==> config.mk <==
export PLATFORM = asap7
export DESIGN_NAME = repl_way_scheduler_flat
export DESIGN_NICKNAME = d
export VERILOG_FILES = /design/src/rtl/repl_pkg.sv /design/src/rtl/repl_way_scheduler_if.sv /design/src/rtl/repl_counter_bank.sv /design/src/rtl/repl_way_scheduler.sv /design/src/flat_wrapper.sv
export SDC_FILE = /design/constraint.sdc
export NUM_CORES = 1
export LEC_CHECK = 0
export ABC_AREA = 1
export BUFFER_PORTS_ARGS = -buffer_cell BUFx3_ASAP7_75t_R
export CAP_MARGIN = 20
export CORE_UTILIZATION = 59
export CORNER = WC
export CTS_CLUSTER_DIAMETER = 8
export DETAILED_ROUTE_END_ITERATION = 6
export PLACE_DENSITY_LB_ADDON = 0.2
export SYNTH_ARGS = -nofsm -noshare
export SYNTH_HDL_FRONTEND = slang
export SYNTH_SLANG_ARGS = --single-unit
==> constraint.sdc <==
# times in ps, capacitances in fF
create_clock -name CLK -period 530 [get_ports CLK]
set_input_delay 79.5 -clock CLK [delete_from_list [all_inputs] [get_ports CLK]]
set_output_delay 79.5 -clock CLK [all_outputs]
set_load 1 [all_outputs]
==> src/rtl/repl_pkg.sv <==
// Shared types and helpers for the victim-way scheduler.
// Optional feature macro: REPL_HIT_SKIP_EN (consumed in repl_way_scheduler).
package repl_pkg;

    localparam int DEF_SETS = 16;
    localparam int DEF_WAYS = 4;

    // Widest way index the Gray helper handles; associativity above 256 is not expected.
    localparam int GRAY_W = 8;
    typedef logic [GRAY_W-1:0] gray_t;

    typedef enum logic [1:0] {
        IDLE,
        OFFER,
        FLUSH
    } state_t;

    function automatic gray_t bin2gray(input gray_t b);
        return b ^ (b >> 1);
    endfunction

endpackage

==> src/rtl/repl_way_scheduler_if.sv <==
// Miss-path handshake and hit-report bundle between the cache controller and the scheduler.
interface repl_way_scheduler_if
    import repl_pkg::*;
#(
    parameter int SETS = DEF_SETS,
    parameter int WAYS = DEF_WAYS
);
    localparam int SET_W = $clog2(SETS);
    localparam int WAY_W = $clog2(WAYS);

    logic             req_valid;
    logic [SET_W-1:0] req_set;
    logic             req_ready;
    logic             victim_valid;
    logic [SET_W-1:0] victim_set;
    logic [WAY_W-1:0] victim_way;
    logic             victim_ack;
    logic             hit_valid;
    logic [SET_W-1:0] hit_set;
    logic [WAY_W-1:0] hit_way;

    // Cache controller side.
    modport master (
        output req_valid, req_set, victim_ack, hit_valid, hit_set, hit_way,
        input  req_ready, victim_valid, victim_set, victim_way
    );

    // Scheduler side.
    modport slave (
        input  req_valid, req_set, victim_ack, hit_valid, hit_set, hit_way,
        output req_ready, victim_valid, victim_set, victim_way
    );

endinterface

==> src/rtl/repl_counter_bank.sv <==
// Per-set replacement counters with two combinational read ports.
// Update priority per set: reset > clear > (ack-inc | hit-inc), where a
// simultaneous ack and hit on the same set collapse into a single increment.
module repl_counter_bank
    import repl_pkg::*;
#(
    parameter int SETS  = DEF_SETS,
    parameter int WAYS  = DEF_WAYS,
    parameter int SET_W = $clog2(SETS),
    parameter int WAY_W = $clog2(WAYS)
) (
    input  logic             CLK,
    input  logic             RST,
    input  logic [SET_W-1:0] rd_set,
    output logic [WAY_W-1:0] rd_cnt,
    input  logic [SET_W-1:0] hit_set,
    output logic [WAY_W-1:0] hit_cnt,
    input  logic             inc,
    input  logic [SET_W-1:0] inc_set,
    input  logic             hit_inc,
    input  logic             clear,
    input  logic [SET_W-1:0] clear_set
);

    logic [WAY_W-1:0] cnt [SETS];

    assign rd_cnt  = cnt[rd_set];
    assign hit_cnt = cnt[hit_set];

    // Counter update: each set independently picks clear, one increment, or hold.
    always_ff @(posedge CLK) begin
        // NOTE: this array is reset on purpose -- a freshly reset set must offer way 0,
        // so the counters are architectural state, not scratch storage.
        if (RST) begin
            for (int s = 0; s < SETS; s++) begin
                cnt[s] <= '0;
            end
        end else begin
            for (int s = 0; s < SETS; s++) begin
                if (clear && clear_set == SET_W'(s)) begin
                    cnt[s] <= '0;
                end else if ((inc && inc_set == SET_W'(s)) ||
                             (hit_inc && hit_set == SET_W'(s))) begin
                    // Width WAY_W wraps modulo WAYS because WAYS is a power of two.
                    cnt[s] <= cnt[s] + 1'b1;
                end
            end
        end
    end

endmodule

==> src/rtl/repl_way_scheduler.sv <==
// Victim-way scheduler: FSM, flush sequencer and handshake registers around
// the per-set counter bank. Victims follow the Gray code of each set counter.
// Optional feature macro: REPL_HIT_SKIP_EN -- when defined, a hit on the way
// a set would offer next advances that set's counter.
module repl_way_scheduler
    import repl_pkg::*;
#(
    parameter int SETS = DEF_SETS,
    parameter int WAYS = DEF_WAYS
) (
    input  logic                 CLK,
    input  logic                 RST,
    repl_way_scheduler_if.slave  bus,
    input  logic                 flush,
    output logic                 busy,
    output logic                 flush_done
);

    localparam int SET_W = $clog2(SETS);
    localparam int WAY_W = $clog2(WAYS);

`ifdef REPL_HIT_SKIP_EN
    localparam bit HIT_SKIP = 1'b1;
`else
    localparam bit HIT_SKIP = 1'b0;
`endif

    function automatic logic [WAY_W-1:0] to_gray(input logic [WAY_W-1:0] b);
        return WAY_W'(bin2gray(gray_t'(b)));
    endfunction

    state_t           state_q, state_d;
    logic             flush_pending_q, flush_pending_d;
    logic [SET_W-1:0] flush_idx_q, flush_idx_d;
    logic [SET_W-1:0] victim_set_q, victim_set_d;
    logic [WAY_W-1:0] victim_way_q, victim_way_d;
    logic             flush_done_q, flush_done_d;

    logic [WAY_W-1:0] rd_cnt;
    logic [WAY_W-1:0] hit_cnt;
    logic             bank_inc;
    logic             bank_clear;
    logic             hit_inc;

    // Hits are independent of FSM state; the bank lets a same-cycle clear win.
    assign hit_inc = HIT_SKIP && bus.hit_valid && (bus.hit_way == to_gray(hit_cnt));

    repl_counter_bank #(
        .SETS  (SETS),
        .WAYS  (WAYS),
        .SET_W (SET_W),
        .WAY_W (WAY_W)
    ) u_bank (
        .CLK       (CLK),
        .RST       (RST),
        .rd_set    (bus.req_set),
        .rd_cnt    (rd_cnt),
        .hit_set   (bus.hit_set),
        .hit_cnt   (hit_cnt),
        .inc       (bank_inc),
        .inc_set   (victim_set_q),
        .hit_inc   (hit_inc),
        .clear     (bank_clear),
        .clear_set (flush_idx_q)
    );

    // Next-state, flush sequencing and victim capture.
    always_comb begin
        // NOTE: every output of this block gets a default first, so no path leaves
        // a variable unassigned and no latch is inferred.
        state_d         = state_q;
        flush_pending_d = flush_pending_q;
        flush_idx_d     = flush_idx_q;
        victim_set_d    = victim_set_q;
        victim_way_d    = victim_way_q;
        flush_done_d    = 1'b0;
        bank_inc        = 1'b0;
        bank_clear      = 1'b0;

        unique case (state_q)
            IDLE: begin
                if (flush || flush_pending_q) begin
                    state_d         = FLUSH;
                    flush_pending_d = 1'b0;
                    flush_idx_d     = '0;
                end else if (bus.req_valid) begin
                    state_d      = OFFER;
                    victim_set_d = bus.req_set;
                    victim_way_d = to_gray(rd_cnt);
                end
            end
            OFFER: begin
                if (flush) begin
                    flush_pending_d = 1'b1;
                end
                if (bus.victim_ack) begin
                    bank_inc = 1'b1;
                    state_d  = IDLE;
                end
            end
            FLUSH: begin
                if (flush) begin
                    flush_pending_d = 1'b1;
                end
                bank_clear  = 1'b1;
                flush_idx_d = flush_idx_q + 1'b1;
                if (flush_idx_q == SET_W'(SETS - 1)) begin
                    state_d      = IDLE;
                    flush_done_d = 1'b1;
                end
            end
            default: begin
                state_d = IDLE;
            end
        endcase
    end

    // State and handshake registers with synchronous reset.
    always_ff @(posedge CLK) begin
        // NOTE: sequential state uses non-blocking assignments so every register
        // samples the pre-edge values regardless of statement order.
        if (RST) begin
            state_q         <= IDLE;
            flush_pending_q <= 1'b0;
            flush_idx_q     <= '0;
            victim_set_q    <= '0;
            victim_way_q    <= '0;
            flush_done_q    <= 1'b0;
        end else begin
            state_q         <= state_d;
            flush_pending_q <= flush_pending_d;
            flush_idx_q     <= flush_idx_d;
            victim_set_q    <= victim_set_d;
            victim_way_q    <= victim_way_d;
            flush_done_q    <= flush_done_d;
        end
    end

    // A pending or arriving flush takes priority, so no request is accepted then.
    assign bus.req_ready    = (state_q == IDLE) && !flush_pending_q && !flush;
    assign bus.victim_valid = (state_q == OFFER);
    assign bus.victim_set   = victim_set_q;
    assign bus.victim_way   = victim_way_q;
    assign busy             = (state_q != IDLE) || flush_pending_q;
    assign flush_done       = flush_done_q;

endmodule

==> src/flat_wrapper.sv <==
// flat-port wrapper written by rule: the top's interface ports become plain ports
module repl_way_scheduler_flat import repl_pkg::*;
#(
    parameter int SETS = DEF_SETS,
    parameter int WAYS = DEF_WAYS
)
  (CLK, RST, flush, busy, flush_done, bus_req_valid, bus_req_set, bus_victim_ack, bus_hit_valid, bus_hit_set, bus_hit_way, bus_req_ready, bus_victim_valid, bus_victim_set, bus_victim_way);
  repl_way_scheduler_if #(.SETS(SETS), .WAYS(WAYS)) bus_i ();
  input  logic CLK;
  input  logic RST;
  input  logic flush;
  output logic busy;
  output logic flush_done;
  input wire logic [$bits(bus_i.req_valid)-1:0] bus_req_valid;
  input wire logic [$bits(bus_i.req_set)-1:0] bus_req_set;
  input wire logic [$bits(bus_i.victim_ack)-1:0] bus_victim_ack;
  input wire logic [$bits(bus_i.hit_valid)-1:0] bus_hit_valid;
  input wire logic [$bits(bus_i.hit_set)-1:0] bus_hit_set;
  input wire logic [$bits(bus_i.hit_way)-1:0] bus_hit_way;
  output wire logic [$bits(bus_i.req_ready)-1:0] bus_req_ready;
  output wire logic [$bits(bus_i.victim_valid)-1:0] bus_victim_valid;
  output wire logic [$bits(bus_i.victim_set)-1:0] bus_victim_set;
  output wire logic [$bits(bus_i.victim_way)-1:0] bus_victim_way;
  assign bus_i.req_valid = bus_req_valid;
  assign bus_i.req_set = bus_req_set;
  assign bus_i.victim_ack = bus_victim_ack;
  assign bus_i.hit_valid = bus_hit_valid;
  assign bus_i.hit_set = bus_hit_set;
  assign bus_i.hit_way = bus_hit_way;
  assign bus_req_ready = bus_i.req_ready;
  assign bus_victim_valid = bus_i.victim_valid;
  assign bus_victim_set = bus_i.victim_set;
  assign bus_victim_way = bus_i.victim_way;
  repl_way_scheduler #(.SETS(SETS), .WAYS(WAYS)) u_core (.CLK(CLK), .RST(RST), .bus(bus_i), .flush(flush), .busy(busy), .flush_done(flush_done));
endmodule
==> asap7_excerpts/config.mk <==
# From asap7/config.mk (excerpt)
# A value set with ?= is a default, which the design's own settings replace.
export DONT_USE_CELLS          = *x1p*_ASAP7* *xp*_ASAP7*
export DONT_USE_CELLS          += SDF* ICG*
export IO_PLACER_H             ?= M4
export IO_PLACER_V             ?= M5
export PLACE_DENSITY ?= 0.60
export MIN_ROUTING_LAYER       ?= M2
export MIN_CLK_ROUTING_LAYER   ?= M4
export MAX_ROUTING_LAYER       ?= M7
==> asap7_excerpts/tech.lef <==
# From asap7/lef/asap7_tech_1x_201209.lef (excerpt)
LAYER M2
  TYPE ROUTING ;
  DIRECTION HORIZONTAL ;
  WIDTH 0.018 ;
  PITCH 0.045 0.036 ;
END M2
LAYER M3
  TYPE ROUTING ;
  DIRECTION VERTICAL ;
  PITCH 0.036 ;
  WIDTH 0.018 ;
END M3
LAYER M4
  TYPE ROUTING ;
  DIRECTION HORIZONTAL ;
  PITCH 0.048 ;
  WIDTH 0.024 ;
END M4
LAYER M5
  TYPE ROUTING ;
  DIRECTION VERTICAL ;
  PITCH 0.048 ;
  WIDTH 0.024 ;
END M5
LAYER M6
  TYPE ROUTING ;
  DIRECTION HORIZONTAL ;
  PITCH 0.064 ;
  WIDTH 0.032 ;
END M6
LAYER M7
  TYPE ROUTING ;
  DIRECTION VERTICAL ;
  PITCH 0.064 ;
  WIDTH 0.032 ;
  TYPE ROUTING ;
  DIRECTION VERTICAL ;
END M7
# From asap7/lef/asap7sc7p5t_28_R_1x_220121a.lef (excerpt)
SITE asap7sc7p5t
  CLASS CORE ;
  SIZE 0.054 BY 0.270 ;
END asap7sc7p5t
==> asap7_excerpts/setRC.tcl <==
# From asap7/setRC.tcl (excerpt)
# Resistance in kohm and capacitance in fF, per um of wire. Final timing uses extracted values instead.
set_layer_rc -layer M2 -resistance 4.62311E-02 -capacitance 1.84542E-01
set_layer_rc -layer M3 -resistance 3.63251E-02 -capacitance 1.53955E-01
set_layer_rc -layer M4 -resistance 2.03083E-02 -capacitance 1.89434E-01
set_layer_rc -layer M5 -resistance 1.93005E-02 -capacitance 1.71593E-01
set_layer_rc -layer M6 -resistance 1.18619E-02 -capacitance 1.76146E-01
set_layer_rc -layer M7 -resistance 1.25311E-02 -capacitance 1.47030E-01
set_wire_rc -signal -resistance 3.23151E-02 -capacitance 1.73323E-01
set_wire_rc -clock -resistance 5.13971E-02 -capacitance 1.44549E-01
==> asap7_excerpts/cells.lib <==
/* An excerpt, not the whole library; the values are those that the flow read. It holds, for a
   selection of cell families, the type with the most total area after synthesis of run 1. It also
   covers part of the worst setup path after layout of run 1. Some of that path's arcs have their
   delay table, with only the index points near the path's slews and loads. The other tables are
   samples, cut to their first index points. All files have the units and conditions of the first.
   Other cells, attributes and tables are omitted. */
/* asap7/lib/NLDM/asap7sc7p5t_AO_RVT_SS_nldm_211120.lib.gz */
library (asap7sc7p5t_AO_RVT_SS_nldm_211120) {
  delay_model : table_lookup;
  capacitive_load_unit (1,ff);
  leakage_power_unit : "1pW";
  time_unit : "1ps";
  voltage_unit : "1V";
  nom_temperature : 100;
  nom_voltage : 0.63;
  operating_conditions (PVT_0P63V_100C) {
    process : 1;
    temperature : 100;
    voltage : 0.63;
  }
  cell (AOI21x1_ASAP7_75t_R) {
    area : 0.11664;
    leakage_power () {
      value : 1808.77;
    }
    pin (Y) {
      direction : output;
      function : "(!A1 * !B) + (!A2 * !B)";
      max_capacitance : 23.04;
    }
    pin (A1) {
      direction : input;
      capacitance : 1.02945;
      rise_capacitance : 1.02081;
      fall_capacitance : 1.02945;
    }
    pin (A2) {
      direction : input;
      capacitance : 0.885352;
      rise_capacitance : 0.885352;
      fall_capacitance : 0.883103;
    }
    pin (B) {
      direction : input;
      capacitance : 1.06635;
      rise_capacitance : 1.06635;
      fall_capacitance : 1.06424;
    }
  }
}
/* asap7/lib/NLDM/asap7sc7p5t_INVBUF_RVT_SS_nldm_220122.lib.gz */
library (asap7sc7p5t_INVBUF_RVT_SS_nldm_211120) {
  lu_table_template (delay_template_7x7_x1) {
    variable_1 : input_net_transition;
    variable_2 : total_output_net_capacitance;
  }
  cell (INVx2_ASAP7_75t_R) {
    area : 0.05832;
    pin (Y) {
      direction : output;
      function : "!A";
      max_capacitance : 92.16;
      timing () {
        related_pin : "A";
        timing_sense : negative_unate;
        timing_type : combinational;
        cell_rise (delay_template_7x7_x1) {
          index_1 ("10, 20, 40");
          index_2 ("1.44, 2.88");
          values ( \
            "10.9434, 15.7006", \
            "14.43, 19.3887", \
            "19.1038, 26.0429" \
          );
        }
      }
    }
    pin (A) {
      direction : input;
      capacitance : 1.10936;
      rise_capacitance : 1.10936;
      fall_capacitance : 1.10765;
    }
  }
}
/* asap7/lib/NLDM/asap7sc7p5t_OA_RVT_SS_nldm_211120.lib.gz */
library (asap7sc7p5t_OA_RVT_SS_nldm_211120) {
  power_lut_template (power_template_7x7_x1) {
    variable_1 : input_transition_time;
    variable_2 : total_output_net_capacitance;
  }
  cell (OAI21x1_ASAP7_75t_R) {
    area : 0.11664;
    leakage_power () {
      value : 1909.21;
    }
    pin (Y) {
      direction : output;
      function : "(!A1 * !A2) + (!B)";
      max_capacitance : 46.08;
      internal_power () {
        related_pin : "B";
        when : "(!A1 * A2)";
        rise_power (power_template_7x7_x1) {
          index_1 ("5, 10");
          index_2 ("0.72, 1.44");
          values ( \
            "0.260313, 0.26357", \
            "0.255686, 0.258936" \
          );
        }
      }
    }
    pin (A1) {
      direction : input;
      capacitance : 1.02824;
      rise_capacitance : 1.02824;
      fall_capacitance : 1.01848;
    }
    pin (A2) {
      direction : input;
      capacitance : 0.874367;
      rise_capacitance : 0.874367;
      fall_capacitance : 0.872499;
    }
    pin (B) {
      direction : input;
      capacitance : 1.16756;
      rise_capacitance : 1.16664;
      fall_capacitance : 1.16756;
    }
  }
}
/* asap7/lib/NLDM/asap7sc7p5t_SEQ_RVT_SS_nldm_220123.lib */
library (asap7sc7p5t_SEQ_RVT_SS_nldm_220123) {
  lu_table_template (delay_template_7x7) {
    variable_1 : input_net_transition;
    variable_2 : total_output_net_capacitance;
  }
  power_lut_template (passive_power_template_7x1) {
    variable_1 : input_transition_time;
  }
  cell (DFFHQNx1_ASAP7_75t_R) {
    area : 0.2916;
    leakage_power () {
      value : 3148.24;
    }
    pin (QN) {
      direction : output;
      function : "IQN";
      max_capacitance : 46.08;
      timing () {
        related_pin : "CLK";
        timing_sense : non_unate;
        timing_type : rising_edge;
        cell_fall (delay_template_7x7) {
          index_1 ("40, 80");
          index_2 ("2.88, 5.76");
          values ( \
            "102.591, 121.647", \
            "113.216, 132.27" \
          );
        }
      }
    }
    pin (CLK) {
      direction : input;
      capacitance : 0.446638;
      rise_capacitance : 0.446567;
      fall_capacitance : 0.446638;
      internal_power () {
        when : "(!D * !QN)";
        fall_power (passive_power_template_7x1) {
          index_1 ("5, 10");
          values ( \
            "0.451302, 0.449199" \
          );
        }
      }
    }
    pin (D) {
      direction : input;
      capacitance : 0.524726;
      rise_capacitance : 0.524726;
      fall_capacitance : 0.518657;
    }
    ff (IQN,IQNN) {
      clocked_on : "CLK";
      next_state : "!D";
    }
  }
}
/* asap7/lib/NLDM/asap7sc7p5t_SIMPLE_RVT_SS_nldm_211120.lib.gz */
library (asap7sc7p5t_SIMPLE_RVT_SS_nldm_211120) {
  lu_table_template (delay_template_7x7_x1) {
    variable_1 : input_net_transition;
    variable_2 : total_output_net_capacitance;
  }
  cell (AND2x2_ASAP7_75t_R) {
    area : 0.08748;
    pin (Y) {
      direction : output;
      function : "(A * B)";
      max_capacitance : 92.16;
      timing () {
        related_pin : "A";
        timing_sense : positive_unate;
        timing_type : combinational;
        cell_fall (delay_template_7x7_x1) {
          index_1 ("40, 80, 160");
          index_2 ("1.44, 2.88, 5.76");
          values ( \
            "42.3114, 47.0452, 55.0957", \
            "54.4402, 59.4088, 67.629", \
            "70.7507, 76.2048, 84.874" \
          );
        }
      }
    }
    pin (A) {
      direction : input;
      capacitance : 0.447496;
      rise_capacitance : 0.447496;
      fall_capacitance : 0.437154;
    }
    pin (B) {
      direction : input;
      capacitance : 0.490388;
      rise_capacitance : 0.489888;
      fall_capacitance : 0.490388;
    }
  }
  cell (NAND2x1_ASAP7_75t_R) {
    area : 0.08748;
    leakage_power () {
      value : 1019.9;
    }
    pin (Y) {
      direction : output;
      function : "(!A) + (!B)";
      max_capacitance : 46.08;
    }
    pin (A) {
      direction : input;
      capacitance : 0.924899;
      rise_capacitance : 0.924899;
      fall_capacitance : 0.89242;
    }
    pin (B) {
      direction : input;
      capacitance : 0.924444;
      rise_capacitance : 0.924352;
      fall_capacitance : 0.924444;
    }
  }
  cell (NOR2x2_ASAP7_75t_R) {
    area : 0.1458;
    pin (Y) {
      direction : output;
      function : "(!A * !B)";
      max_capacitance : 92.16;
      timing () {
        related_pin : "A";
        timing_sense : negative_unate;
        timing_type : combinational;
        cell_fall (delay_template_7x7_x1) {
          index_1 ("20, 40");
          index_2 ("1.44, 2.88");
          values ( \
            "17.3394, 21.0261", \
            "23.4837, 28.217" \
          );
        }
      }
    }
    pin (A) {
      direction : input;
      capacitance : 1.81013;
      rise_capacitance : 1.75854;
      fall_capacitance : 1.81013;
    }
    pin (B) {
      direction : input;
      capacitance : 1.92722;
      rise_capacitance : 1.92722;
      fall_capacitance : 1.9247;
    }
  }
}
== Word-level counts from Yosys, hierarchy flattened ==
Memory sizes are Yosys's and may differ from the RTL's.
Index checks and enable logic that the tools add are counted.
Storage, ports and cells
  output and inout bits: 10
  bits in registers: 14
  RAM bits: 32
  memories kept: 1
Memory list
  u_core.u_bank.cnt: words 16, bits a word 2, rd ports 17, clocked after Yosys merged registers in 0, wr ports 16, RTL line repl_counter_bank.sv:25  | logic [WAY_W-1:0] cnt [SETS];
Operators by class
  mux-type cells: 160
  eq/ne operators: 37
  $add $sub $neg: 17
  bitwise gates (word level): 35
  reductions and logical operators: 50
Operators with widths (number)
  1-bit 2-to-1 mux: 120
  2-bit 2-to-1 mux: 36
  4-bit == test (second input constant): 16
  1-bit logical AND: 34
  2-bit by 1-bit adder with 2-bit output (second input constant): 16
  4-bit by 3-bit == test with 1-bit output (second input constant): 8
  1-bit OR: 32
  4-bit by 2-bit == test with 1-bit output (second input constant): 4
  3-bit AND reduction: 3
  4-bit by 1-bit == test with 1-bit output (second input constant): 2
  4-bit zero test: 2
  4-bit one-hot mux with 2 select lines: 1
  2-bit by 1-bit inequality test with 1-bit output (second input constant): 3
  2-bit one-hot mux with 3 select lines: 1
  2-bit nonzero test: 3
  4-bit by 1-bit adder with 4-bit output (second input constant): 1
  4-bit 2-to-1 mux: 1
  2-bit OR reduction: 2
  3-bit by 2-bit inequality test with 1-bit output (second input constant): 1
  2-bit by 1-bit == test with 1-bit output (second input constant): 1
  2-bit == test (second input constant): 1
  1-bit zero test: 2
  2-bit zero test: 1
  1-bit logical OR: 2
  other kinds (5): 6

== Logic depth before layout (Yosys ltp) ==
Gate-level depths: netlist of run 1.
  depth in word-level cells: 8
  gate-level depth with buffers: 11
  gate-level depth less buffers: 9

== By module ==
A second synthesis of run 1 with hierarchy kept.
Unflattened totals
  cell total of the unflattened synthesis: 519
  area total of the unflattened synthesis: 64.050 um^2
Modules (own cells, without submodules)
  repl_counter_bank: area each 52.532 um^2, cells each 426, instances 1
  repl_way_scheduler: area each 11.518 um^2, cells each 93, instances 1

== Worst setup path after synthesis of run 1 ==
Ideal clock, no wire load.
  path kind: register -> register
  from: register u_core.state_q[0]
  to: memory u_core.u_bank.cnt[15][0] in the netlist's numbering
  library setup time: 28.4 ps
  buffers on the path: 0
  data arrival time: 332.5 ps
  required time: 501.6 ps
  cell stages (with the launch flop): 9
  path slack: 169.2 ps
  path through: DFFHQNx1 INVx3 NOR2x2 INVx2 NOR2x2 INVx2 OA21x2 AND3x1 AO21x2
RTL lines
  start: declaration: RTL line repl_way_scheduler.sv:32  | state_t state_q, state_d;
  start signal: assignment: RTL line repl_way_scheduler.sv:130  | state_q <= state_d;
  end: declaration: RTL line repl_counter_bank.sv:25

== Worst setup path in the final report of run 1 ==
  from: register u_core.state_q[0]
  to: output port bus_req_ready
Between the ends
  longest elaborated chain between the ends: 3
RTL lines
  2-bit zero test: RTL line repl_way_scheduler.sv:140  | assign bus.req_ready = (state_q == IDLE) && !flush_pending_q && !flush;
  1-bit logical AND (2 in series): RTL line repl_way_scheduler.sv:140
  end: declaration: RTL line flat_wrapper.sv:20  | output wire logic [$bits(bus_i.req_ready)-1:0] bus_req_ready;
No other way between the ends.

== Cells and area after synthesis of run 1, for the excerpt's cell types ==
Cells by type
  DFFHQNx1: number 46, area of all instances 13.414 um^2
  OAI21x1: number 33, area of all instances 3.849 um^2
  NAND2x1: number 40, area of all instances 3.499 um^2
  AOI21x1: number 26, area of all instances 3.033 um^2
  AND2x2: number 8, area of all instances 0.700 um^2
  NOR2x2: number 3, area of all instances 0.437 um^2
  INVx2: number 4, area of all instances 0.233 um^2
  other types (26): number 186, area of all instances 18.050 um^2
  total: number 346, area of all instances 43.215 um^2

== Slew, load and delay along the final worst setup path of run 1 ==
With extracted wires. A load is pins plus wire; the timer also models wire resistance, so a delay can differ from the table's value at that load.
Launch
  path kind: register -> output
  clock arrival at the launching flip-flop: 87.7 ps
Arc by arc
  DFFHQNx1: arc CLK->QN, transitions rise->fall, input wire delay 0.0 ps, slew at the input 73.5 ps, load 4.93 fF, arc delay 124.9 ps
  AND2x2: arc A->Y, transitions fall->fall, input wire delay 0.2 ps, slew at the input 77.3 ps, load 2.66 fF, arc delay 57.8 ps
  INVx2: arc A->Y, transitions fall->rise, input wire delay 0.2 ps, slew at the input 23.6 ps, load 2.36 fF, arc delay 18.6 ps
  NOR2x2: arc A->Y, transitions rise->fall, input wire delay 0.2 ps, slew at the input 23.0 ps, load 2.60 fF, arc delay 21.2 ps
  BUFx3: arc A->Y, transitions fall->fall, input wire delay 0.2 ps, slew at the input 23.1 ps, load 1.23 fF, arc delay 30.6 ps
End of the path
  data arrival time: 341.6 ps
  required time: 450.5 ps
  path slack: 108.9 ps

==> reports/qor.csv, run 1 <==
stage,metric,value,unit
clock_tree,# Post-CTS Setup Buffers,0,
setup_path,Worst Setup Start Kind,flip-flop,
logic_synthesis,Avg Synthesized Cell Area,0.125,µm²
routing,routed wl M4,54,µm
sta,Fin Setup TNS,0,ps
cells_and_area,antenna cells,0,
logic_synthesis,sequential share of the synthesized area,0.310,
placed_design,Port Buffer Count,18,
grt,largest net degree at the start of global routing,27,
logic_synthesis,synthesized area,43.2,µm²
placed_design,post-detail-place hpwl,575,µm
sta,Final Cycle Share,0.795,
setup_path,Buf/Inv on CP,2,
worst_hold_path,Hold Path Class,in2reg,
routing,WL M2,300,µm
outcome,status,completed,
logic_synthesis,Yosys warning count,1,
grt,gr usage total,0.0857,
sta,Hold Fails Final Rpt,0,
setup_path,Worst Setup End Kind,output pin,
cells_and_area,share of layout cells above drive strength 1,0.275,
clock_tree,Worst-path clk slew,73,ps
floorplan,die area,111,µm²
floorplan,Die Ht,10.6,µm
job,maxcap violations,0,
grt,number of global-route vias before repair,2680,
setup_path,critical path arrival,342,ps
setup_path,Setup CP Type,reg2out,
setup_path,max incr delay on CP,125,ps
sta,Worst-Margin Slew,128,ps
floorplan,Die W,10.6,µm
clock_tree,number of CTS-inserted buffers,5,
routing,Final ANT Viol Nets,0,
sta,slack of the critical path,109,ps
placed_design,GPL Wtd Cong,0.550,
logic_synthesis,Post-Syn Instances,346,
sta,Final Critical Period,421,ps
logic_synthesis,post-synth cell types,33,
routing,Routed Wire Length,739,µm
cells_and_area,fin nets,378,
routing,number of iterations in the first detailed-routing pass,4,
pwr,power density cells,3820,nW/µm²
pwr,leakage power,0.585,µW
sta,Layout Skew,11.4,ps
clock_tree,post-cts sizing count,0,
sta,hold slack final,30.7,ps
logic_synthesis,#FFs+latches synth,46,
sta,Max Transition Viols Final,0,
sta,Max-slew headroom,0.599,
routing,post-DR vias/cell,6.79,
setup_path,Crit path required time,451,ps
setup_path,critical path's top delay family,flip-flops,
routing,Iter 0 DRT Violations,38,
routing,M3 wire length,370,µm
setup_path,R2R setup slack,127,ps
floorplan,FP Rows,31,
routing,number of remaining DRC errors,0,
clock_tree,total clock sinks,46,
logic_synthesis,Mapped Nets,362,
sta,f_max,2.37,GHz
sta,final setup violating endpoints,0,
routing,drt wl/cell,1.74,µm
placed_design,dpl ws,112,ps
floorplan,CORE AREA,71.4,µm²
floorplan,starting density of the core,0.605,
pwr,maximum vdd ir drop,0.00226,V
grt,grt total ovfl,0,
clock_tree,CTS tree,built,
grt,first-pass GRT wire length,1230,µm
clock_tree,CTS root buf,BUFx2,
setup_path,"Critical Path, Cell by Cell",AND2x2 > INVx2 > NOR2x2 > BUFx3,
cells_and_area,P&R area growth vs syn,7.36,%
clock_tree,Max clock buf depth,2,
clock_tree,H-tree depth,2,
floorplan,IO Count,26,
routing,Vias,2884,
setup_path,CP Max Fanout,5,
clock_tree,Post-CTS Hold Fix Bufs,0,
routing,Top Metal Used,M5,
sta,RSZ-0062 raised after global routing,false,
clock_tree,Clock Latency Late Sink,88,ps
setup_path,slowest cell on the critical path,DFFHQNx1,
-- worst paths after layout --
| check | from | to | cells after the start |
|---|---|---|---|
| min reg2reg | u_core.u_bank.cnt[3][1]$_SDFFCE_PN0P_ | u_core.u_bank.cnt[3][1]$_SDFFCE_PN0P_ | 1 |
| min | RST | u_core.flush_idx_q[0]$_SDFFE_PP0P_ | 2 |
| max | u_core.state_q[0]$_SDFFE_PP0P_ | bus_req_ready | 4 |
| max reg2reg | u_core.state_q[0]$_SDFFE_PP0P_ | u_core.u_bank.cnt[7][0]$_SDFFCE_PN0P_ | 8 |
-- final cells by class --
type	instances	area, µm²
Clock buffer	7	1.01
Clock inverter	1	0.102
Fill cell	370	25.0
Inverter	46	2.27
Multi-Input combinational cell	244	26.1
Sequential cell	46	13.4
Tap cell	62	1.81
Timing Repair Buffer	19	1.65
-- routing by layer --
| layer | track usage | vias up |
|---|---|---|
| M1 | - | 1169 |
| M2 | 0.205 | 1561 |
| M3 | 0.174 | 134 |
| M4 | 0.0190 | 20 |
| M5 | 0.0148 | 0 |
| M6 | 0 | 0 |
| M7 | 0 | - |
-- cells in the final DEF, fill, tap and decap left out, types with 7 or more instances in the layout --
cell type,count
AND2x2,8
AND3x1,11
AO21x1,15
AOI21x1,26
BUFx3,18
DFFHQNx1,46
INVx1,39
NAND2x1,40
NAND2x2,7
NOR2x1,23
OA21x2,19
OAI21x1,33
OR3x1,23
XNOR2x2,10
-- worst register-to-register path: cells and delay by family (launching register included) --
kind | cells | stage delay [ps]
buffers and inverters | 3 | 80
AO/OA/AOI/OAI | 2 | 78
flip-flops | 1 | 125
AND/OR/NAND/NOR | 3 | 97
-- synth_stat cells, drive strengths merged --
master  number  area share
AND2         8       0.016
AND3        15       0.041
AND4         1      0.0024
AO21        21       0.045
AO221        2      0.0067
AOI21       26       0.070
AOI211       1      0.0040
AOI22        1      0.0034
BUF         10       0.032
DFFHQN      46        0.31
INV         46       0.053
NAND2       47        0.10
NAND3        1      0.0037
NOR2        26       0.057
OA21        19       0.045
OA211        1      0.0027
OA22         1      0.0034
OAI21       33       0.089
OAI22        1      0.0034
OR2          1      0.0020
OR3         23       0.047
XNOR2       10       0.037
XOR2         6       0.022
-- sequential cells by signal (all words and copies together), names as in the netlist --
| signal | cells |
|---|---|
| u_core.flush_idx_q | 4 |
| u_core.u_bank.cnt | 32 |
| u_core.bus.victim_way | 2 |
| u_core.flush_done | 1 |
| u_core.bus.victim_set | 4 |
| u_core.flush_pending_q | 1 |
| u_core.state_q | 2 |
-- report_power, final --
group | internal (µW) | switching, µW
Sequential | 83.6 | 2.10
Combinational | 13.5 | 19.5
Clock | 29.8 | 28.2
Total | 127 | 49.8
-- kinds of logic (layout without fill, tap and decap cells) --
logic type                Yosys count  in the layout  share of synthesized area
AOI/OAI and AO/OA                 106            106                      0.272
xor gates and xnor gates           16             16                     0.0594
buffers and inverters              56             73                     0.0847
DFF                                46             46                      0.310
and+or+nand+nor                   122            122                      0.273
-- stage by stage --
stage          utilization  cells  instance area [µm²]  power, µW
2_1_floorplan            -    346                 43.2        117
3_3_place_gp         0.634    417                 45.3        122
3_5_place_dp         0.634    417                 45.3        123
4_1_cts              0.650    425                 46.4        178
5_1_grt              0.650    425                 46.4        182
6_report             0.650    425                 46.4        177
No activity file was read; power rests on OpenSTA's default activity.
==> run 2, diff against run 1 <==
--- a/config.mk
+++ b/config.mk
@@ -5,10 +5,10 @@
 export SDC_FILE = /design/constraint.sdc
 export NUM_CORES = 1
 export LEC_CHECK = 0
-export ABC_AREA = 1
+export ABC_AREA = 0
 export BUFFER_PORTS_ARGS = -buffer_cell BUFx3_ASAP7_75t_R
 export CAP_MARGIN = 20
-export CORE_UTILIZATION = 59
+export CORE_UTILIZATION = 54
 export CORNER = WC
 export CTS_CLUSTER_DIAMETER = 8
 export DETAILED_ROUTE_END_ITERATION = 6
==> constraint.sdc (replaced) <==
# times in ps, capacitances in fF
create_clock -name CLK -period 350 [get_ports CLK]
set_input_delay 52.5 -clock CLK [delete_from_list [all_inputs] [get_ports CLK]]
set_output_delay 52.5 -clock CLK [all_outputs]
set_load 1 [all_outputs]
==> run 2 against run 1 <==
The run now ends with setup timing unresolved. Non-clock buffer count is 78 higher. Clock skew is 2.7 ps lower. Register-to-register slack worse by 170 ps. Via count is 14% higher. Sequential share of layout area is 2.3 points lower. Critical endpoint unchanged. Largest cell class unchanged.
==> reports/qor.csv, run 2 <==
stage,metric,value,unit
outcome,status,finished with violations,
outcome,failing checks,setup timing,
clock_tree,CTS root buf,BUFx2,
sta,Max Transition Viols Final,0,
grt,GRT busiest layer,M2,
floorplan,Die W,10.6,µm
clock_tree,Clock Latency Late Sink,85,ps
sta,Worst-Margin Slew,127,ps
logic_synthesis,Mapped Nets,355,
grt,M2 Usage GRT,0.214,
placed_design,Port Buffer Count,18,
floorplan,CORE AREA,71.4,µm²
placed_design,post-detail-place hpwl,650,µm
setup_path,R2R cell count,7,
placed_design,GPL Wtd Cong,0.552,
logic_synthesis,Yosys warning count,1,
sta,f_max,2.48,GHz
sta,Final Cycle Share,1.15,
cells_and_area,share of layout cells above drive strength 1,0.448,
pwr,power density cells,5230,nW/µm²
placed_design,"Cell Area, Placed",47.0,µm²
logic_synthesis,Synth area leaders,"DFFHQNx1, AO21x1, AND2x2",
sta,hold slack final,10.2,ps
clock_tree,Max clock buf depth,2,
logic_synthesis,post-synth top area share,0.336,
logic_synthesis,most common cell in the netlist,DFFHQNx1,
routing,drt wl/cell,1.74,µm
logic_synthesis,Synth Flop Type,DFFHQNx1,
grt,gr usage total,0.0925,
logic_synthesis,sequential share of the synthesized area,0.336,
cells_and_area,P&R area growth vs syn,26.4,%
logic_synthesis,post-synth cell types,33,
worst_hold_path,Hold Path Class,in2reg,
routing,post-DR vias/cell,6.74,
clock_tree,Worst-path clk slew,66,ps
logic_synthesis,Post-Syn Instances,339,
floorplan,IO Count,26,
sta,Final Critical Period,403,ps
clock_tree,Post-CTS Hold Fix Bufs,0,
grt,GR Util M4,0.0229,
floorplan,Die Ht,10.6,µm
sta,Max-slew headroom,0.604,
floorplan,starting density of the core,0.559,
routing,Routed Wire Length,846,µm
logic_synthesis,Yosys top cell by area,DFFHQNx1,
routing,Iter 0 DRT Violations,93,
clock_tree,CTS tree,built,
setup_path,Worst Setup Start Kind,flip-flop,
logic_synthesis,Avg Synthesized Cell Area,0.118,µm²
cells_and_area,antenna cells,0,
grt,first-pass GRT wire length,1330,µm
cells_and_area,Largest Register,u_core.u_bank.cnt,
cells_and_area,number of flip-flops in the largest register,32,
routing,Final ANT Viol Nets,0,
clock_tree,total clock sinks,46,
setup_path,R2R setup slack,-44,ps
setup_path,Worst Setup SP,u_core.state_q[0]$_SDFFE_PP0P_,
grt,grt total ovfl,0,
grt,number of global-route vias before repair,2959,
cells_and_area,fin nets,439,
setup_path,critical path arrival,350,ps
setup_path,Worst setup endpoint,bus_req_ready,
sta,slack of the critical path,-52.5,ps
sta,RSZ-0062 raised after global routing,true,
sta,Hold Fails Final Rpt,0,
pwr,maximum vdd ir drop,0.00161,V
cells_and_area,post-route cell area,50.5,µm²
routing,Vias,3278,
routing,number of iterations in the first detailed-routing pass,4,
setup_path,reg2reg start,u_core.state_q[1]$_SDFFE_PP0P_,
clock_tree,H-tree depth,2,
setup_path,r2r endpoint,u_core.u_bank.cnt[5][1]$_SDFFCE_PN0P_,
logic_synthesis,#FFs+latches synth,46,
setup_path,Crit path required time,298,ps
logic_synthesis,synthesized area,39.9,µm²
placed_design,dpl ws,-42.2,ps
logic_synthesis,"Async S/R FF share, synth",0,
setup_path,CP Max Fanout,2,
pwr,Power Total,264,µW
job,maxcap violations,0,
floorplan,FP Rows,31,
routing,number of remaining DRC errors,0,
floorplan,die area,112,µm²
sta,Layout Skew,8.76,ps
pwr,leakage power,0.696,µW
cells_and_area,"commonest non-fill, non-tap cell in the layout",BUFx2,
cells_and_area,most frequent cells in the layout,"BUFx2, DFFHQNx1, INVx1, AO21x1, BUFx3",
clock_tree,number of CTS-inserted buffers,5,
sta,final setup violating endpoints,46,
grt,largest net degree at the start of global routing,26,
grt,GR Util M3,0.194,
logic_synthesis,Synth top cells by count,"DFFHQNx1, INVx1, AO21x1",
setup_path,Worst Setup End Kind,output pin,
setup_path,Setup CP Type,reg2out,
==> run 2: cell count changes in the layout (fill, tap and decap cells not counted), sizes merged, moves of 14 or more <==
cell,delta
AND2,+19
AO21,+14
AOI21,-15
BUF,+79
NAND2,-26
OAI21,-27
==> run 2: worst max-delay path: stages, from the launching register on <==
cell	delay, ps
DFFHQNx1	99
BUFx6f	35
AND3x4	43
NAND2x2	22
INVx2	16
BUFx6f	27
BUFx6f	24
==> run 2: kinds of logic (layout without fill, tap and decap cells) <==
group,after synthesis,in the layout,share of synthesized area
compound gates,100,100,0.274
xor+xnor,4,4,0.0164
buf+inv,69,154,0.0972
flops,46,46,0.336
simple gates,120,120,0.277
==> run 2: area by class of cell <==
type	count	area [µm²]
Fill cell	378	21.0
Multi-Input combinational cell	224	23.5
Sequential cell	46	13.4
Inverter	49	2.33
Clock buffer	8	0.758
Tap cell	62	1.81
Timing Repair Buffer	97	8.62
==> run 2: per-stage QoR <==
stage,setup TNS [ps],cells,util
after floorplan,-118,339,-
after global placement,-431,464,0.658
after detailed placement,-507,464,0.658
after CTS,-1301,480,0.682
after global routing,-1767,486,0.707
final,-1294,486,0.707
==> run 2: how the worst min path moves through the flow <==
stage / depth (start not counted) / endpoint / from
2_1_floorplan: 1 / u_core.u_bank.cnt[4][1]$_SDFFCE_PN0P_ / u_core.u_bank.cnt[4][1]$_SDFFCE_PN0P_
6_report: 2 / u_core.bus.victim_set[1]$_SDFFE_PP0P_ / bus_req_set[1]
5_1_grt: 2 / u_core.bus.victim_set[1]$_SDFFE_PP0P_ / bus_req_set[1]
4_1_cts: 2 / u_core.bus.victim_set[1]$_SDFFE_PP0P_ / bus_req_set[1]
3_3_place_gp: 1 / u_core.u_bank.cnt[5][0]$_SDFFCE_PN0P_ / u_core.u_bank.cnt[5][0]$_SDFFCE_PN0P_
3_5_place_dp: 1 / u_core.bus.victim_way[1]$_SDFFE_PP0P_ / u_core.bus.victim_way[1]$_SDFFE_PP0P_
==> run 2: layer usage <==
| layer | wire length, µm | share of wire | up-vias |
|---|---|---|---|
| M6 | 0 | 0 | 0 |
| M4 | 92 | 0.11 | 12 |
| M5 | 9 | 0.011 | 0 |
| M2 | 320 | 0.38 | 1745 |
| M1 | - | - | 1331 |
| M3 | 424 | 0.50 | 190 |
| M7 | 0 | 0 | - |
==> run 2: repair_timing <==
action | in CTS | in global routing
gates resized for setup | 13 | 29
cloned | 0 | 0
endpoints found under the hold margin | 0 | 0
endpoints found under the setup margin | 40 | 46
setup buffers | 8 | 8
pin swaps | 14 | 23
==> run 2: where the power goes <==
group | total (µW) | internal [µW] | switching (µW)
sequential | 128 | 126 | 2.16
clock | 66.0 | 27.1 | 38.9
combinational | 69.5 | 36.9 | 32.0
==> run 3, diff against run 2 <==
--- a/config.mk
+++ b/config.mk
@@ -8,6 +8,7 @@
 export ABC_AREA = 0
 export BUFFER_PORTS_ARGS = -buffer_cell BUFx3_ASAP7_75t_R
 export CAP_MARGIN = 20
+export CORE_ASPECT_RATIO = 1.5
 export CORE_UTILIZATION = 54
 export CORNER = WC
 export CTS_CLUSTER_DIAMETER = 8
==> run 3 against run 2 <==
The run still ends with setup timing unresolved. Global-route usage up 0.57 points. Maximum frequency up 0.36%. Final cell count up 1.6%. Non-clock buffer count down 6. Via count down 2.4%. Worst hold slack better by 0.15 ps.
==> reports/qor.csv, run 3 (synthesized netlist as in run 2, its figures left out) <==
stage,metric,value,unit
routing,M3 wire length,473,µm
placed_design,GPL Wtd Cong,0.546,
setup_path,Worst Setup End Kind,output pin,
job,maxcap violations,0,
grt,first-pass GRT wire length,1380,µm
clock_tree,total clock sinks,46,
cells_and_area,antenna cells,0,
cells_and_area,fin nets,433,
grt,largest net degree at the start of global routing,26,
cells_and_area,P&R area growth vs syn,24.3,%
sta,RSZ-0062 raised after global routing,true,
floorplan,CORE AREA,71.5,µm²
pwr,maximum vdd ir drop,0.00151,V
grt,number of global-route vias before repair,3071,
outcome,failing checks,setup timing,
worst_hold_path,Hold EP,u_core.bus.victim_set[1]$_SDFFE_PP0P_,
sta,Final Cycle Share,1.15,
clock_tree,Worst-path clk slew,64,ps
grt,grt total ovfl,0,
clock_tree,CTS tree,built,
floorplan,FP Rows,38,
pwr,leakage power,0.670,µW
sta,Fin Setup TNS,-1226,ps
setup_path,Worst Setup Start Kind,flip-flop,
clock_tree,H-tree depth,2,
sta,Max-slew headroom,0.606,
routing,number of remaining DRC errors,0,
routing,WL M2,292,µm
clock_tree,Clock Latency Late Sink,87,ps
cells_and_area,Largest Register,u_core.u_bank.cnt,
grt,gr usage total,0.0982,
sta,Layout Skew,12.0,ps
setup_path,Setup CP Type,reg2out,
sta,hold slack final,10.4,ps
clock_tree,CTS root buf,BUFx2,
floorplan,starting density of the core,0.559,
sta,Max Transition Viols Final,0,
setup_path,CP Max Fanout,2,
setup_path,R2R cell count,7,
cells_and_area,most frequent cells in the layout,"BUFx2, DFFHQNx1, INVx1, AO21x1, BUFx3",
setup_path,reg2reg start,u_core.state_q[1]$_SDFFE_PP0P_,
routing,Iter 0 DRT Violations,71,
sta,Worst-Margin Slew,126,ps
placed_design,post-detail-place hpwl,655,µm
clock_tree,Max clock buf depth,2,
routing,number of iterations in the first detailed-routing pass,3,
floorplan,Die Ht,12.5,µm
cells_and_area,"commonest non-fill, non-tap cell in the layout",BUFx2,
placed_design,Port Buffer Count,18,
routing,routed wl M4,65,µm
routing,Vias,3198,
setup_path,Crit path required time,298,ps
cells_and_area,number of flip-flops in the largest register,32,
worst_hold_path,hold depth,2,
worst_hold_path,Hold Path Origin,bus_req_set[1],
routing,Routed Wire Length,847,µm
setup_path,critical path arrival,349,ps
sta,final setup violating endpoints,44,
setup_path,r2r endpoint,u_core.u_bank.cnt[5][1]$_SDFFCE_PN0P_,
clock_tree,Post-CTS Hold Fix Bufs,0,
worst_hold_path,Hold Path Class,in2reg,
floorplan,die area,113,µm²
sta,f_max,2.49,GHz
sta,slack of the critical path,-51.1,ps
routing,Final ANT Viol Nets,0,
floorplan,Die W,9.02,µm
pwr,power density cells,5010,nW/µm²
clock_tree,number of CTS-inserted buffers,5,
floorplan,IO Count,26,
routing,post-DR vias/cell,6.47,
setup_path,R2R setup slack,-45,ps
sta,Final Critical Period,401,ps
cells_and_area,share of layout cells above drive strength 1,0.431,
outcome,status,finished with violations,
sta,Hold Fails Final Rpt,0,
routing,drt wl/cell,1.71,µm
setup_path,Worst Setup SP,u_core.state_q[0]$_SDFFE_PP0P_,
## run 3: cell types whose count changed in the layout (fill, tap and decap cells not counted), moves of 2 or more
cell    before  now
BUFx3       33   29
INVx1       39   41
AND2x2      24   26
AND3x1      10   12
AND2x4       3    1
AND3x4       3    1
## run 3: per-layer routing
| metal | part of all wire | vias up | GRT usage |
|---|---|---|---|
| M1 | - | 1319 | - |
| M2 | 0.34 | 1720 | 0.195 |
| M3 | 0.56 | 141 | 0.228 |
| M4 | 0.077 | 18 | 0.0213 |
| M5 | 0.018 | 0 | 0.0279 |
| M6 | 0 | 0 | 0 |
| M7 | 0 | - | 0 |
## run 3: power breakdown
part           total (µW)  switching [µW]  internal (µW)
clock                56.0            39.2           16.8
sequential            128            2.05            126
combinational        64.3            31.0           32.8
total                 248            72.3            176
## run 3: critical path, stage by stage (launching register included)
cell,delay (ps)
DFFHQNx1,96
BUFx3,37
AND3x1,30
NAND2x1,29
INVx2,17
BUFx3,30
BUFx6f,25
## run 3: timing repair
item | 4_1_cts | 5_1_grt
pin swaps | 17 | 6
resized for setup | 19 | 7
setup endpoints to repair | 43 | 46
setup buffers | 12 | 2
## run 3: area by class of cell
cell class	instances	area [µm²]
clock buffers	7	0.510
clock inverters	1	0.0729
fillers	377	21.8
inverters	49	2.30
multi-input cells	224	23.2
flip-flops and latches	46	13.4
well taps	76	2.22
repair buffers	91	7.93
## run 3: through the flow
| step | worst slack, ps | area [µm²] | utilization | cells | power [µW] |
|---|---|---|---|---|---|
| floorplan | -25.0 | 40.2 | - | 339 | 173 |
| global placement | -32.6 | 47.2 | 0.661 | 473 | 189 |
| detailed placement | -33.2 | 47.2 | 0.661 | 473 | 190 |
| CTS | -47.4 | 49.4 | 0.691 | 493 | 247 |
| global route | -65.0 | 49.6 | 0.694 | 494 | 256 |
| finish | -51.1 | 49.6 | 0.694 | 494 | 248 |
## run 3: worst max-delay path by stage
stage / endpoint / depth (start not counted)
finish: bus_req_ready / 6
global route: bus_req_ready / 6
CTS: bus_req_ready / 6
detailed placement: u_core.bus.victim_way[0]$_SDFFE_PP0P_ / 8
global placement: u_core.bus.victim_way[0]$_SDFFE_PP0P_ / 8
floorplan: u_core.u_bank.cnt[15][1]$_SDFFCE_PP0P_ / 6
